--- config.mk ---
export PLATFORM = asap7
export DESIGN_NAME = branch_resolver
export DESIGN_NICKNAME = d
export VERILOG_FILES = /design/src/rtl/bp_pkg.sv /design/src/rtl/pht.sv /design/src/rtl/branch_resolver.sv
export SDC_FILE = /design/constraint.sdc
export NUM_CORES = 1
export LEC_CHECK = 0
export BUFFER_PORTS_ARGS = -buffer_cell BUFx2_ASAP7_75t_R
export CORE_MARGIN = 1.2
export CORE_UTILIZATION = 67
export CORNER = BC
export DETAILED_ROUTE_END_ITERATION = 10
export PLACE_DENSITY = 0.95
export SETUP_SLACK_MARGIN = 30.0
export SLEW_MARGIN = 5
export SYNTH_ARGS = -nofsm -noshare
export SYNTH_HDL_FRONTEND = slang
export SYNTH_SLANG_ARGS = --single-unit
--- constraint.sdc ---
# times in ps, capacitances in fF
create_clock -name clk_i -period 870 [get_ports clk_i]
set_input_delay 130.5 -clock clk_i [delete_from_list [all_inputs] [get_ports clk_i]]
set_output_delay 130.5 -clock clk_i [all_outputs]
set_load 5 [all_outputs]
--- src/rtl/bp_pkg.sv ---
// Shared types for the branch-prediction slice: the in-flight prediction record
// that fetch hands to execute, and the 2-bit saturating counter used by the PHT.
package bp_pkg;

    typedef struct packed {
        logic [31:0] pc;
        logic        taken;
        logic [31:0] target;
    } pred_entry_t;

    typedef logic [1:0] cnt_t;

    localparam cnt_t CNT_MAX = 2'b11;
    localparam cnt_t CNT_MIN = 2'b00;

    // Saturating step of a 2-bit counter toward the observed outcome.
    function automatic cnt_t cnt_update(input cnt_t cnt, input logic taken);
        cnt_t next_cnt;
        next_cnt = cnt;
        if (taken && (cnt != CNT_MAX)) begin
            next_cnt = cnt + 2'b01;
        end else if (!taken && (cnt != CNT_MIN)) begin
            next_cnt = cnt - 2'b01;
        end
        return next_cnt;
    endfunction

endpackage

--- src/rtl/pht.sv ---
// Pattern history table: 2**PHT_BITS two-bit saturating counters.
// Ports:
//   clk_i, rst_ni   clock, asynchronous active-low reset (counters -> RESET_CNT)
//   rd_idx_i        lookup index (asynchronous read)
//   rd_cnt_o        counter at rd_idx_i; old value when rd_idx_i == upd_idx_i
//   upd_en_i        train the counter at upd_idx_i at the next clock edge
//   upd_idx_i       training index
//   upd_taken_i     training direction (1: increment, 0: decrement)
module pht
    import bp_pkg::*;
#(
    parameter int   PHT_BITS  = 6,
    parameter cnt_t RESET_CNT = 2'b01
) (
    input  logic                clk_i,
    input  logic                rst_ni,
    input  logic [PHT_BITS-1:0] rd_idx_i,
    output cnt_t                rd_cnt_o,
    input  logic                upd_en_i,
    input  logic [PHT_BITS-1:0] upd_idx_i,
    input  logic                upd_taken_i
);

    localparam int ENTRIES = 2 ** PHT_BITS;

    cnt_t cnt_q [ENTRIES];

    // NOTE: the counters are architectural prediction state that must restart
    // from a known value, so this array is reset; pure data storage whose
    // contents are qualified by separate valid/occupancy state is not.
    // NOTE: sequential state is written with <= so every flop samples the
    // pre-edge values, independent of statement order.
    always_ff @(posedge clk_i or negedge rst_ni) begin
        if (!rst_ni) begin
            for (int i = 0; i < ENTRIES; i++) begin
                cnt_q[i] <= RESET_CNT;
            end
        end else if (upd_en_i) begin
            cnt_q[upd_idx_i] <= cnt_update(cnt_q[upd_idx_i], upd_taken_i);
        end
    end

    // No write-to-read bypass: a same-cycle lookup sees the pre-update value.
    assign rd_cnt_o = cnt_q[rd_idx_i];

endmodule

--- src/rtl/branch_resolver.sv ---
// Execute-stage branch resolver. Holds fetch's predictions in an in-order
// queue, resolves the oldest one against the actual outcome, raises a one-cycle
// registered mispredict with the redirect PC on a mismatch (flushing the queue),
// and trains the PHT that fetch reads.
// Ports:
//   clk_i, rst_ni                  clock, asynchronous active-low reset
//   pred_valid_i/pc/taken/target   prediction push from fetch
//   pred_ready_o                   push accepted when valid && ready
//   lookup_pc_i, lookup_taken_o    combinational PHT lookup for fetch
//   res_valid_i/is_branch/taken/target  resolve of the oldest queued entry
//   mispredict_o, redirect_pc_o    registered redirect pulse and target
//   res_error_o                    sticky: resolve arrived with an empty queue
//   occupancy_o                    number of queued predictions
module branch_resolver
    import bp_pkg::*;
#(
    parameter int   PHT_BITS    = 6,
    parameter int   QUEUE_DEPTH = 4,
    parameter cnt_t RESET_CNT   = 2'b01
) (
    input  logic                         clk_i,
    input  logic                         rst_ni,
    input  logic                         pred_valid_i,
    input  logic [31:0]                  pred_pc_i,
    input  logic                         pred_taken_i,
    input  logic [31:0]                  pred_target_i,
    output logic                         pred_ready_o,
    input  logic [31:0]                  lookup_pc_i,
    output logic                         lookup_taken_o,
    input  logic                         res_valid_i,
    input  logic                         res_is_branch_i,
    input  logic                         res_taken_i,
    input  logic [31:0]                  res_target_i,
    output logic                         mispredict_o,
    output logic [31:0]                  redirect_pc_o,
    output logic                         res_error_o,
    output logic [$clog2(QUEUE_DEPTH):0] occupancy_o
);

    localparam int PTR_W = $clog2(QUEUE_DEPTH);
    localparam int OCC_W = PTR_W + 1;
    localparam logic [PTR_W-1:0] PTR_ONE = 1;
    localparam logic [OCC_W-1:0] OCC_ONE = 1;
    localparam logic [OCC_W-1:0] OCC_FULL = OCC_W'(QUEUE_DEPTH);

    pred_entry_t      queue_mem [QUEUE_DEPTH];
    logic [PTR_W-1:0] wr_ptr_q, rd_ptr_q;
    logic [OCC_W-1:0] occ_q;
    logic             mispredict_q, res_error_q;
    logic [31:0]      redirect_q;

    pred_entry_t head, new_entry;
    logic [31:0] head_seq_pc, actual_pc, predicted_pc;
    logic        full, empty, push, resolve, mismatch, pop;
    cnt_t        lookup_cnt;

    assign full  = (occ_q == OCC_FULL);
    assign empty = (occ_q == '0);

    // Refuse pushes while redirecting: anything fetch sends then is wrong-path.
    assign pred_ready_o = !full && !mispredict_q;
    assign push         = pred_valid_i && pred_ready_o;

    assign new_entry = '{pc: pred_pc_i, taken: pred_taken_i, target: pred_target_i};

    assign head         = queue_mem[rd_ptr_q];
    assign head_seq_pc  = head.pc + 32'd4;
    assign actual_pc    = res_taken_i ? res_target_i : head_seq_pc;
    assign predicted_pc = head.taken  ? head.target  : head_seq_pc;

    assign resolve  = res_valid_i && !empty;
    assign mismatch = resolve && (actual_pc != predicted_pc);
    assign pop      = resolve && !mismatch;

    // Queue payload: validity is carried by occ_q, so no reset is needed.
    always_ff @(posedge clk_i) begin
        if (push && !mismatch) begin
            queue_mem[wr_ptr_q] <= new_entry;
        end
    end

    always_ff @(posedge clk_i or negedge rst_ni) begin
        if (!rst_ni) begin
            wr_ptr_q     <= '0;
            rd_ptr_q     <= '0;
            occ_q        <= '0;
            mispredict_q <= 1'b0;
            redirect_q   <= '0;
            res_error_q  <= 1'b0;
        end else begin
            mispredict_q <= mismatch;
            if (mismatch) begin
                // Flush: same-cycle push is wrong-path and is dropped too.
                wr_ptr_q   <= '0;
                rd_ptr_q   <= '0;
                occ_q      <= '0;
                redirect_q <= actual_pc;
            end else begin
                if (push) wr_ptr_q <= wr_ptr_q + PTR_ONE;
                if (pop)  rd_ptr_q <= rd_ptr_q + PTR_ONE;
                if (push && !pop) begin
                    occ_q <= occ_q + OCC_ONE;
                end else if (!push && pop) begin
                    occ_q <= occ_q - OCC_ONE;
                end
            end
            if (res_valid_i && empty) begin
                res_error_q <= 1'b1;
            end
        end
    end

    pht #(
        .PHT_BITS (PHT_BITS),
        .RESET_CNT(RESET_CNT)
    ) u_pht (
        .clk_i      (clk_i),
        .rst_ni     (rst_ni),
        .rd_idx_i   (lookup_pc_i[PHT_BITS+1:2]),
        .rd_cnt_o   (lookup_cnt),
        .upd_en_i   (resolve && res_is_branch_i),
        .upd_idx_i  (head.pc[PHT_BITS+1:2]),
        .upd_taken_i(res_taken_i)
    );

    // Only the counter's direction bit drives the prediction.
    assign lookup_taken_o = lookup_cnt[1];

    logic unused_ok;
    assign unused_ok = ^{lookup_cnt[0], lookup_pc_i[31:PHT_BITS+2], lookup_pc_i[1:0]};

    assign mispredict_o  = mispredict_q;
    assign redirect_pc_o = redirect_q;
    assign res_error_o   = res_error_q;
    assign occupancy_o   = occ_q;

endmodule

==> Word-level counts from Yosys, hierarchy flattened <==
Memories as Yosys holds them, arrays and structs flattened.
Index checks and enable logic that the tools add are counted.
{ "word_totals": {"mem_bits_rw": 260, "input_bits": 135, "word_cells": 134, "ff_bits": 169, "out_inout_bits": 39, "mem_count": 1} }
{ "memory_table": {"columns": ["memory", "words", "word_bits", "rd", "rd_clocked_by_memory_dff", "write_ports", "line", "text"], "rows": [
  ["queue_mem", 4, 65, 1, 0, 1, "branch_resolver.sv:46", "pred_entry_t queue_mem [QUEUE_DEPTH];"]
]} }
{ "classes": {"n_mux": 23, "order_cmp": 3, "n_reduce_logical": 25, "n_eq_ne": 3, "n_addsub": 7, "bitwise_logic": 2} }
{ "op_table": {"columns": ["cell", "n"], "rows": [
  ["$bwmux W128", 1],
  ["$mux W32", 2],
  ["$add A32 B3 Y32 const B", 1],
  ["$ne A32 B32 Y1", 1],
  ["$bmux W2 S6", 2],
  ["$mux W2", 12],
  ["$ge A7 B7 Y1 const B", 2],
  ["$not A6 Y7", 2],
  ["$logic_and A1 B1 Y1", 13],
  ["$demux W2 S6", 1],
  ["$mux W3", 3],
  ["$logic_not A1 Y1", 7],
  ["$lt A7 B1 Y1 const B", 1],
  ["$add A2 B1 Y2 const B", 3],
  ["$reduce_bool A2 Y1", 3],
  ["$add A3 B1 Y3 const B", 1],
  ["$eq A3 B3 Y1 const B", 1],
  ["$logic_not A3 Y1", 1],
  ["$reduce_bool A3 Y1", 1],
  ["$sub A3 B1 Y3 const B", 1],
  ["$mux W1", 2],
  ["$ne A2 B2 Y1 const B", 1],
  ["$sub A2 B1 Y2 const B", 1]
]} }

==> Logic depth before layout (Yosys ltp) <==
Gate-level depths: netlist of run 1.
An unclocked memory read counts as a cell.
{ "depth": {"depth_word": 11, "ltp_mapped": 20} }

==> Cells and area by module <==
Synthesis of run 1 repeated with hierarchy kept, for this count alone.
{ "hier_totals": {"hier_cells": 3065, "hier_area_um2": 408.809} }
{ "by_module_without_submodules": {"columns": ["module", "cells_each", "seq_area_each_um2", "area_each_um2", "instances"], "rows": [
  ["branch_resolver", 2071, 91.358, 281.030, 1],
  ["pht", 994, 48.522, 127.779, 1]
]} }

==> Worst setup path after synthesis of run 1 <==
Ideal clock, no wire load.
{ "synth_timing": {"path_kind": "register to register", "from": "reg rd_ptr_q[1]", "to": "mem queue_mem[1][22] (netlist bit)", "period_less_slack_ps": 454.2, "setup_slack_ps": 415.8, "stages_incl_launch_ff": 20, "t_arrival_ps": 439.2, "path_buffers": 9, "cell_sequence": "DFFASRHQNx1 > BUFx6f > BUFx3 > BUFx4f > BUFx4f > BUFx3 > BUFx2 > BUFx3 > NAND2x1 > OA211x2 > NOR2x1 > XNOR2x2 > AOI22x1 > AND5x1 > AND4x2 > AND3x1 > BUFx6f > BUFx2 > AO211x2 > OA21x2"} }
{ "synth_between": {"elab_chain_cells": 9, "word_cells_on_any_way": 10, "classes_between": "add/sub: 1; eq/ne: 1; mux: 4; reduce/logical: 3; memory: 1"} }
{ "synth_lines": {"columns": ["element", "line", "text"], "rows": [
  ["start: declaration", "branch_resolver.sv:47", "logic [PTR_W-1:0] wr_ptr_q, rd_ptr_q;"],
  ["start signal: assignment", "branch_resolver.sv:100", "if (pop) rd_ptr_q <= rd_ptr_q + PTR_ONE;"],
  ["$mem_v2 Z4 W65 (*)", null, null],
  ["$add A32 B3 Y32", "branch_resolver.sv:67", "assign head_seq_pc = head.pc + 32'd4;"],
  ["$mux W32 (on tied branches)", "branch_resolver.sv:68, branch_resolver.sv:69", null],
  ["$ne A32 B32 Y1 (*)", "branch_resolver.sv:72", "assign mismatch = resolve && (actual_pc != predicted_pc);"],
  ["$logic_and A1 B1 Y1 (*)", "branch_resolver.sv:72", null],
  ["$logic_not A1 Y1 (*)", "branch_resolver.sv:77", "if (push && !mismatch) begin"],
  ["$logic_and A1 B1 Y1 (*)", "branch_resolver.sv:77", null],
  ["$mux W1 (*)", "branch_resolver.sv:77", null],
  ["$mux W1 (implied by the code) (*)", "branch_resolver.sv:78", "queue_mem[wr_ptr_q] <= new_entry;"],
  ["end: declaration", "branch_resolver.sv:46", null]
]} }
Every way passes the cells marked *; elsewhere a longest branch is shown, timed or not.

==> Final worst setup path of run 1 <==
{ "layout_timing": {"from": "reg rd_ptr_q[1]", "to": "mem queue_mem[1][4] (netlist bit)"} }
The elaborated chain is that of the path after synthesis.

==> results of run 1 <==
[worst reg2reg max path, stage by stage (launching register included)]
cell and delay, ps:
DFFASRHQNx1 81, BUFx3 63, BUFx6f 52, NAND2x1 134
OA211x2 31, NOR2x1 21, AND4x1 20, NAND2x1 8
AND5x1 31, OA21x2 17, AND5x1 30, AND4x2 36
AND3x2 29, BUFx3 57, AOI21x1 32, BUFx3 43
OA21x2 43
[logic make-up (layout without fill, tap and decap cells)]
logic type / after synthesis / in the layout / share of synthesized area [%]
AOI/OAI and AO/OA: 1070 / 1070 / 33.16
and+or+nand+nor: 962 / 962 / 21.41
buffers and inverters: 615 / 550 / 9.321
DFF: 429 / 429 / 34.34
xor gates and xnor gates: 43 / 43 / 1.697
adders and majority gates: 2 / 2 / 0.06443
other: 1 / 169 / 0.01074
[through the flow]
step	util, %	cell area, um2	cells	power (mW)
CTS	70.35	420.1	3405	4.318
floorplan	-	414.7	3290	3.557
finish	70.35	420.1	3405	4.370
detailed placement	68.85	411.1	3365	3.802
global route	70.35	420.1	3405	4.454
global placement	68.85	411.1	3365	3.752
[flip-flops by register name (all words and copies together), names as in the netlist]
signal and count:
queue_mem 260, u_pht.cnt_q 128, redirect_pc_o 32, occupancy_o 3
rd_ptr_q 2, wr_ptr_q 2, mispredict_o 1, res_error_o 1
[cell type report]
| class | count | area [um2] |
|---|---|---|
| clock buffer | 30 | 7.917 |
| tap | 180 | 5.249 |
| fill | 2588 | 177.0 |
| tie | 169 | 7.392 |
| clock inverter | 10 | 1.050 |
| multi-input combinational | 2077 | 229.8 |
| inverter | 329 | 14.48 |
| sequential | 429 | 139.9 |
| timing repair buffer | 181 | 14.24 |
[cell usage after synthesis (3+ instances only)]
master	count	share of area, %
AND4x2	3	0.086
AO221x1	20	0.72
DFFASRHQNx1	169	16
AND2x2	84	1.8
OA211x2	218	6.2
OAI21x1	139	4.0
NOR3x1	5	0.20
AOI211x1	39	1.7
OR3x1	320	6.9
AO21x1	170	3.7
DFFHQNx1	260	19
AND5x1	15	0.43
NAND2x1	263	5.6
AO32x1	6	0.17
INVx1	326	3.5
OR5x1	9	0.26
AND4x1	43	1.1
OA31x2	9	0.48
AO31x2	4	0.23
OA222x2	6	0.26
OA21x2	254	6.4
AO22x1	10	0.32
NOR2x1	99	2.1
OAI22x1	4	0.14
BUFx4f	9	0.26
OA22x2	9	0.32
NAND3x1	6	0.24
XNOR2x2	30	1.2
XOR2x2	12	0.47
AOI221x1	11	0.55
AO211x2	104	6.0
AND3x1	69	1.5
OR2x2	22	0.47
BUFx6f	20	0.72
AOI21x1	47	1.3
OR4x1	21	0.53
BUFx2	215	3.8
AOI22x1	16	0.57
BUFx3	41	0.88
[power by group]
part | switching (mW) | total [mW] | leakage (nW) | internal (mW)
Clock | 0.271 | 0.533 | 8.41 | 0.261
Sequential | 0.214 | 1.52 | 59.3 | 1.30
Combinational | 1.22 | 2.32 | 173 | 1.10
Total | 1.70 | 4.37 | 241 | 2.67
[how the worst max path moves through the flow]
stage / from / to / slack, ps
after floorplan: rd_ptr_q[1]$_DFFE_PN0P_ / queue_mem[1][22]$_DFFE_PP_ / 416
after global placement: rd_ptr_q[1]$_DFFE_PN0P_ / queue_mem[2][37]$_DFFE_PP_ / 190
after detailed placement: rd_ptr_q[1]$_DFFE_PN0P_ / queue_mem[1][4]$_DFFE_PP_ / 196
after CTS: rd_ptr_q[1]$_DFFE_PN0P_ / queue_mem[1][4]$_DFFE_PP_ / 191
after global routing: rd_ptr_q[1]$_DFFE_PN0P_ / u_pht.cnt_q[55]$_DFFE_PN0P_ / 162
final: rd_ptr_q[1]$_DFFE_PN0P_ / queue_mem[1][4]$_DFFE_PP_ / 136
[routing by layer]
layer | GRT usage, % | vias to the layer above
M1 | - | 10970
M2 | 36.62 | 16600
M3 | 32.05 | 3630
M4 | 5.241 | 363
M5 | 3.864 | 12
M6 | 0 | 0
M7 | 0.02288 | -
==> metrics.md, run 1 <==
| Metric | Value |
|---|---|
| Die width | roughly 27 um |
| NumNets Final | 3345 |
| Crit share post-route | 84.37% |
| Ys flop type | DFFHQNx1 |
| Worst path max stage delay | 81 ps |
| Crit-path leading delay family | simple AND/OR/NAND/NOR gates |
| Starting Density | just under 70% |
| CTS tree | done |
| GP Congestion | 0.6191 |
| Mapped cell area | 407.3 um2 |
| PortBufs | between 100 and 150 |
| Pre-antenna DRT Iters | 4 |
| Post-DP HPWL | 6728 um |
| Sum Neg Setup Slack | 0 ps |
| Clock transition at path regs | 16 ps |
| DRC viols | 0 |
| Worst path slowest cell | DFFASRHQNx1 |
| Total CTS buffers | 23 |
| Routed wire length | roughly 10000 um |
| Slew at the pin with the worst max-slew slack | 399.1 ps |
| Setup repair after global routing missed its margin | false |
| Seq/Total Area, Yosys | between 30% and 40% |
| Minimum clock period | 734.1 ps |
| Most common cell after layout, fill and taps aside | INVx1 |
| CTS Hold Buffers Added | 0 |
| Reg2Reg Setup Slack | approximately 140 ps |
| Clock Latency Late Sink | ~77 ps |
| Syn-to-layout area delta | 3.125% |
| Maxcap violations | 0 |
| Die Y | 27.06 um |
| Crit path DAT | between 800 and 900 ps |
| Slew HR | -24.73% |
| Worst VDD drop | 0.007682 V |
| H-tree levels | 1 |
| Sink Count | 429 |
| Cells along the critical path | BUFx3 > BUFx6f > NAND2x1 > OA211x2 > NOR2x1 > AND4x1 > NAND2x1 > AND5x1 > OA21x2 > AND5x1 > AND4x2 > AND3x2 > BUFx3 > AOI21x1 > BUFx3 > OA21x2 |
| Crit path depth | 16 |
| Overall Global Routing Usage | between 15 and 20% |
| ANT nets after route | 0 |
| FF-to-FF End | queue_mem[1][4]$_DFFE_PP_ |
| HP Class | reg2reg |
| Final hold slack | 37.61 ps |
| I/O pin count | 174 |
| Number of gates resized after CTS | 0 |
| Share of layout cells above drive strength 1 | between 30% and 40% |
| Required @ worst endpoint | 936 ps |
| Number of diodes | 0 |
| Failing checks | slew limit |
| 1st-iter DRT viols | 1034 |
| Uppermost layer routed | M6 |
| Core area | roughly 600 um2 |
| Die area | 732.0 um2 |
| R2R cell count | 16 |
| Top cell by count, worst path | BUFx3 |
| Ys Warns | 1 |
| Clock tree buffer depth | 3 |
| Routed len/inst | 2.953 um |
| Hold Crit Depth | 1 |
| Seq cells post-synth | ~430 |
| Clk Tree Root Cell | BUFx8 |
| Synth unique cells | 52 |
| Crit path launch type | flop |
| Hold Path End | u_pht.cnt_q[38]$_DFFE_PN1P_ |
| Post-route setup slack | about 140 ps |
| Hold path start | u_pht.cnt_q[38]$_DFFE_PN1P_ |
| M4 wire len | about 2000 um |
| Fmax | 1362 MHz |
| Largest net degree at the start of global routing | ~120 |
| Final setup fails | 0 |
| Vias in the first global route | 27930 |
| Setup crit end kind | flop |
| Worst slack, placed | roughly 200 ps |
| Fin. Hold Viols | 0 |
| Most frequent cells in the layout | INVx1 (326), OR3x1 (320), NAND2x1 (263) |
| Via density | between 9 and 10 |
| Max FO, Critical Path | between 80 and 90 |
| M3 WL post-DR | 4831 um |
| Leak pwr | around 240 nW |
| First-pass GRT wire length | 15160 um |
| Worst path buffer plus inverter count | 4 |
| Cell Pwr Density | 10400 nW/um2 |
| Post-synthesis async set-or-reset flop share | 39.39% |
| Worst Setup Path Type | reg2reg |
| Post-CTS Setup Inserts | 0 |
| Setup Skew | 9.979 ps |
| WL M2 | 2828 um |
| # rows | 90 |
| Cells after Synth | 3122 |
| Max-slew violation count | 43 |
| Run status | complete, but fails checks |
| Total congestion overflow | 0 |
| Reg2Reg Launch Point | rd_ptr_q[1]$_DFFE_PN0P_ |
| Vias | 31570 |
| Post-synthesis area per instance | 0.1305 um2 |
(Power assumes the default switching activity.)
==> run 2, diff against run 1 <==
--- a/config.mk
+++ b/config.mk
@@ -5,12 +5,13 @@
 export SDC_FILE = /design/constraint.sdc
 export NUM_CORES = 1
 export LEC_CHECK = 0
+export ABC_AREA = 1
 export BUFFER_PORTS_ARGS = -buffer_cell BUFx2_ASAP7_75t_R
 export CORE_MARGIN = 1.2
-export CORE_UTILIZATION = 67
+export CORE_UTILIZATION = 56
 export CORNER = BC
 export DETAILED_ROUTE_END_ITERATION = 10
-export PLACE_DENSITY = 0.95
+export PLACE_DENSITY = 0.89
 export SETUP_SLACK_MARGIN = 30.0
 export SLEW_MARGIN = 5
 export SYNTH_ARGS = -nofsm -noshare
==> constraint.sdc (replaced) <==
# times in ps, capacitances in fF
create_clock -name clk_i -period 620 [get_ports clk_i]
set_input_delay 93 -clock clk_i [delete_from_list [all_inputs] [get_ports clk_i]]
set_output_delay 93 -clock clk_i [all_outputs]
set_load 5 [all_outputs]
==> run 2 against run 1 <==
The run now ends clean; area after synthesis fell by 5.9%; via count decreased by 13%; combinational power increased by 35%; sequential share of layout area up 1.0 points; highest routed layer is now M7; setup slack lost 120 ps.
==> metrics.md, run 2 <==
| Metric | Value |
|---|---|
| Post-synthesis async set-or-reset flop share | 39.39% |
| Die width | 28.57 um |
| Fmax | 1666 MHz |
| Run status | completed |
| Clock tree buffer depth | 3 |
| Leak pwr | 228.2 nW |
| Routed len/inst | 2.466 um |
| Core area | between 600 and 700 um2 |
| Die area | 816.1 um2 |
| Crit path DAT | 661 ps |
| Most common cell after layout, fill and taps aside | NOR2x1 |
| Minimum clock period | roughly 600 ps |
| HP Class | in2reg |
| DRC viols | 0 |
| Worst slack, placed | 37.32 ps |
| Cell accounting for the most synthesized area | DFFHQNx1 |
| Reg2Reg Setup Slack | slightly below 20 ps |
| I/O pin count | 174 |
| Number of diodes | 0 |
| Seq/Total Area, Yosys | between 30% and 40% |
| Worst Setup Path Type | reg2reg |
| Slew HR | between 20% and 30% |
| Reg2Reg Launch Point | rd_ptr_q[0]$_DFFE_PN0P_ |
| Post-synthesis area per instance | 0.1271 um2 |
| Required @ worst endpoint | roughly 700 ps |
| Cell with the most instances after synthesis | NOR2x1 |
| Vias in the first global route | 24320 |
| Ys Warns | 1 |
| CTS tree | done |
| Max FO, Critical Path | 68 |
| Most frequent cells in the layout | NOR2x1 (485), INVx1 (320), AO21x1 (297) |
| Total congestion overflow | 0 |
| Sink Count | around 430 |
| Largest net degree at the start of global routing | 133 |
| Hold Path End | res_error_o$_DFFE_PN0P_ |
| Post-DP HPWL | 5807 um |
| Yosys top cell area share | 19.77% |
| DP Cell Count | 3418 |
| Vias | 27320 |
| Seq cells post-synth | 429 |
| Setup repair after global routing missed its margin | false |
| Crit share post-route | 96.81% |
| Crit path launch type | flop |
| Share of layout cells above drive strength 1 | 20.93% |
| Mapped cell area | 383.5 um2 |
| Maxcap violations | 0 |
| First-pass GRT wire length | 13030 um |
| GP Congestion | between 0.5 and 0.6 |
| Setup Skew | 10.38 ps |
| Ys flop type | DFFHQNx1 |
| # rows | 96 |
| Cells after Synth | 3018 |
| R2R cell count | 18 |
| Post-route cell area | roughly 410 um2 |
| Largest register FFs | 260 |
| Finished Layout Cells | approximately 3500 |
| Post-route setup slack | 19.78 ps |
| Worst VDD drop | 0.007274 V |
| Setup crit end kind | flop |
| Routed wire length | about 8600 um |
| Final setup fails | 0 |
| Overall Global Routing Usage | 12.19% |
| H-tree levels | 1 |
| Clock transition at path regs | 23 ps |
| Dominant cells by area after synthesis | DFFHQNx1 (20%), DFFASRHQNx1 (17%), NOR2x1 (11%) |
| Sum Neg Setup Slack | 0 ps |
| Total CTS buffers | 22 |
| PortBufs | 147 |
| Clk Tree Root Cell | BUFx8 |
| Via density | 7.859 |
| Fin. Hold Viols | 0 |
| NumNets Final | 3354 |
| Syn-to-layout area delta | 6.240% |
| Slew at the pin with the worst max-slew slack | 229.4 ps |
| Die Y | 28.57 um |
| Cell Pwr Density | approximately 15000 nW/um2 |
| Starting Density | 56.72% |
| Reg with most FFs | queue_mem |
| Hold path start | res_valid_i |
| Final hold slack | 30.65 ps |
| Max-slew violation count | 0 |
| Clock Latency Late Sink | 76 ps |
| Top cells by count, synth | NOR2x1 (486), INVx1 (323), AO21x1 (297) |
| ANT nets after route | 0 |
| FF-to-FF End | queue_mem[3][4]$_DFFE_PP_ |
| Hold Crit Depth | 2 |
| Pre-antenna DRT Iters | 5 |
| Synth unique cells | 39 |
| Dpl cell area | 395.4 um2 |
| 1st-iter DRT viols | 593 |
run 2: cell types whose count changed after synthesis, moves of 78 or more:
cell / delta
OR3x1: -320
AOI21x1: +195
OA211x2: -214
NOR2x1: +387
OA21x2: -83
OR4x1: +113
BUFx2: -78
AO211x2: -104
AO21x1: +127
NAND2x2: +97
run 2: layout make-up:
cell class | count | area [um2]
multi-input combinational | 2063 | 211.2
inverter | 325 | 14.35
tap | 241 | 7.028
sequential | 429 | 139.9
clock inverter | 8 | 0.9914
fill | 3293 | 268.7
timing repair buffer | 209 | 17.80
tie | 169 | 7.392
clock buffer | 32 | 8.733
run 2: power breakdown:
part           internal, mW  total (mW)  leakage [nW]  switching [mW]
registers              1.79        2.05          56.7           0.263
logic                  1.23        3.14           162            1.91
clock network         0.406       0.786          9.27           0.380
run 2: worst max path at each step:
stage,endpoint,slack [ps],startpoint
2_1_floorplan,queue_mem[2][11]$_DFFE_PP_,178,rd_ptr_q[0]$_DFFE_PN0P_
3_3_place_gp,queue_mem[2][56]$_DFFE_PP_,37,rd_ptr_q[0]$_DFFE_PN0P_
3_5_place_dp,queue_mem[1][56]$_DFFE_PP_,37,rd_ptr_q[0]$_DFFE_PN0P_
4_1_cts,queue_mem[1][55]$_DFFE_PP_,31,rd_ptr_q[0]$_DFFE_PN0P_
5_1_grt,queue_mem[2][48]$_DFFE_PP_,30,rd_ptr_q[0]$_DFFE_PN0P_
6_report,queue_mem[3][4]$_DFFE_PP_,20,rd_ptr_q[0]$_DFFE_PN0P_
run 2: metrics by stage:
step / util, % / power [mW]
6_report: 60.26 / 5.973
5_1_grt: 60.26 / 6.128
4_1_cts: 59.92 / 5.918
3_5_place_dp: 58.48 / 5.158
3_3_place_gp: 58.48 / 5.114
2_1_floorplan: - / 4.835
run 2: kinds of logic (layout without fill, tap and decap cells):
kind of cell	after synthesis	after routing	synth area share, %
DFF	429	429	36.48
other	1	169	0.01141
and+or+nand+nor	1125	1125	28.29
AOI/OAI and AO/OA	894	894	24.86
xor gates and xnor gates	44	44	1.890
buffers and inverters	525	574	8.479
run 2: routing by layer:
layer,vias to the layer above,track usage (%),routed length [um]
M1,10100,-,-
M2,14780,27.89,2683
M3,2176,26.25,4428
M4,255,2.030,1110
M5,6,2.855,344
M6,2,0,3
M7,-,0.02721,1
run 2: critical path, cell delays in order (launching register included):
cell and delay, ps:
DFFASRHQNx1 47, BUFx3 19, INVx5 18, BUFx6f 35, AO21x1 22, OAI22x1 28, INVx1 29, BUFx3 39
OAI21x1 20, XNOR2x2 28, NAND2x1 11, NOR3x1 12, NAND3x1 16, NOR3x1 21, NAND3x2 34, NAND2x1 29
NAND2x2 20, BUFx6f 25, OA21x2 34
run 2: what timing repair did:
item | 4_1_cts | 5_1_grt
hold buffers | 0 | 0
endpoints found under the setup margin | 0 | 296
setup buffers | 0 | 15
resized for setup | 0 | 3
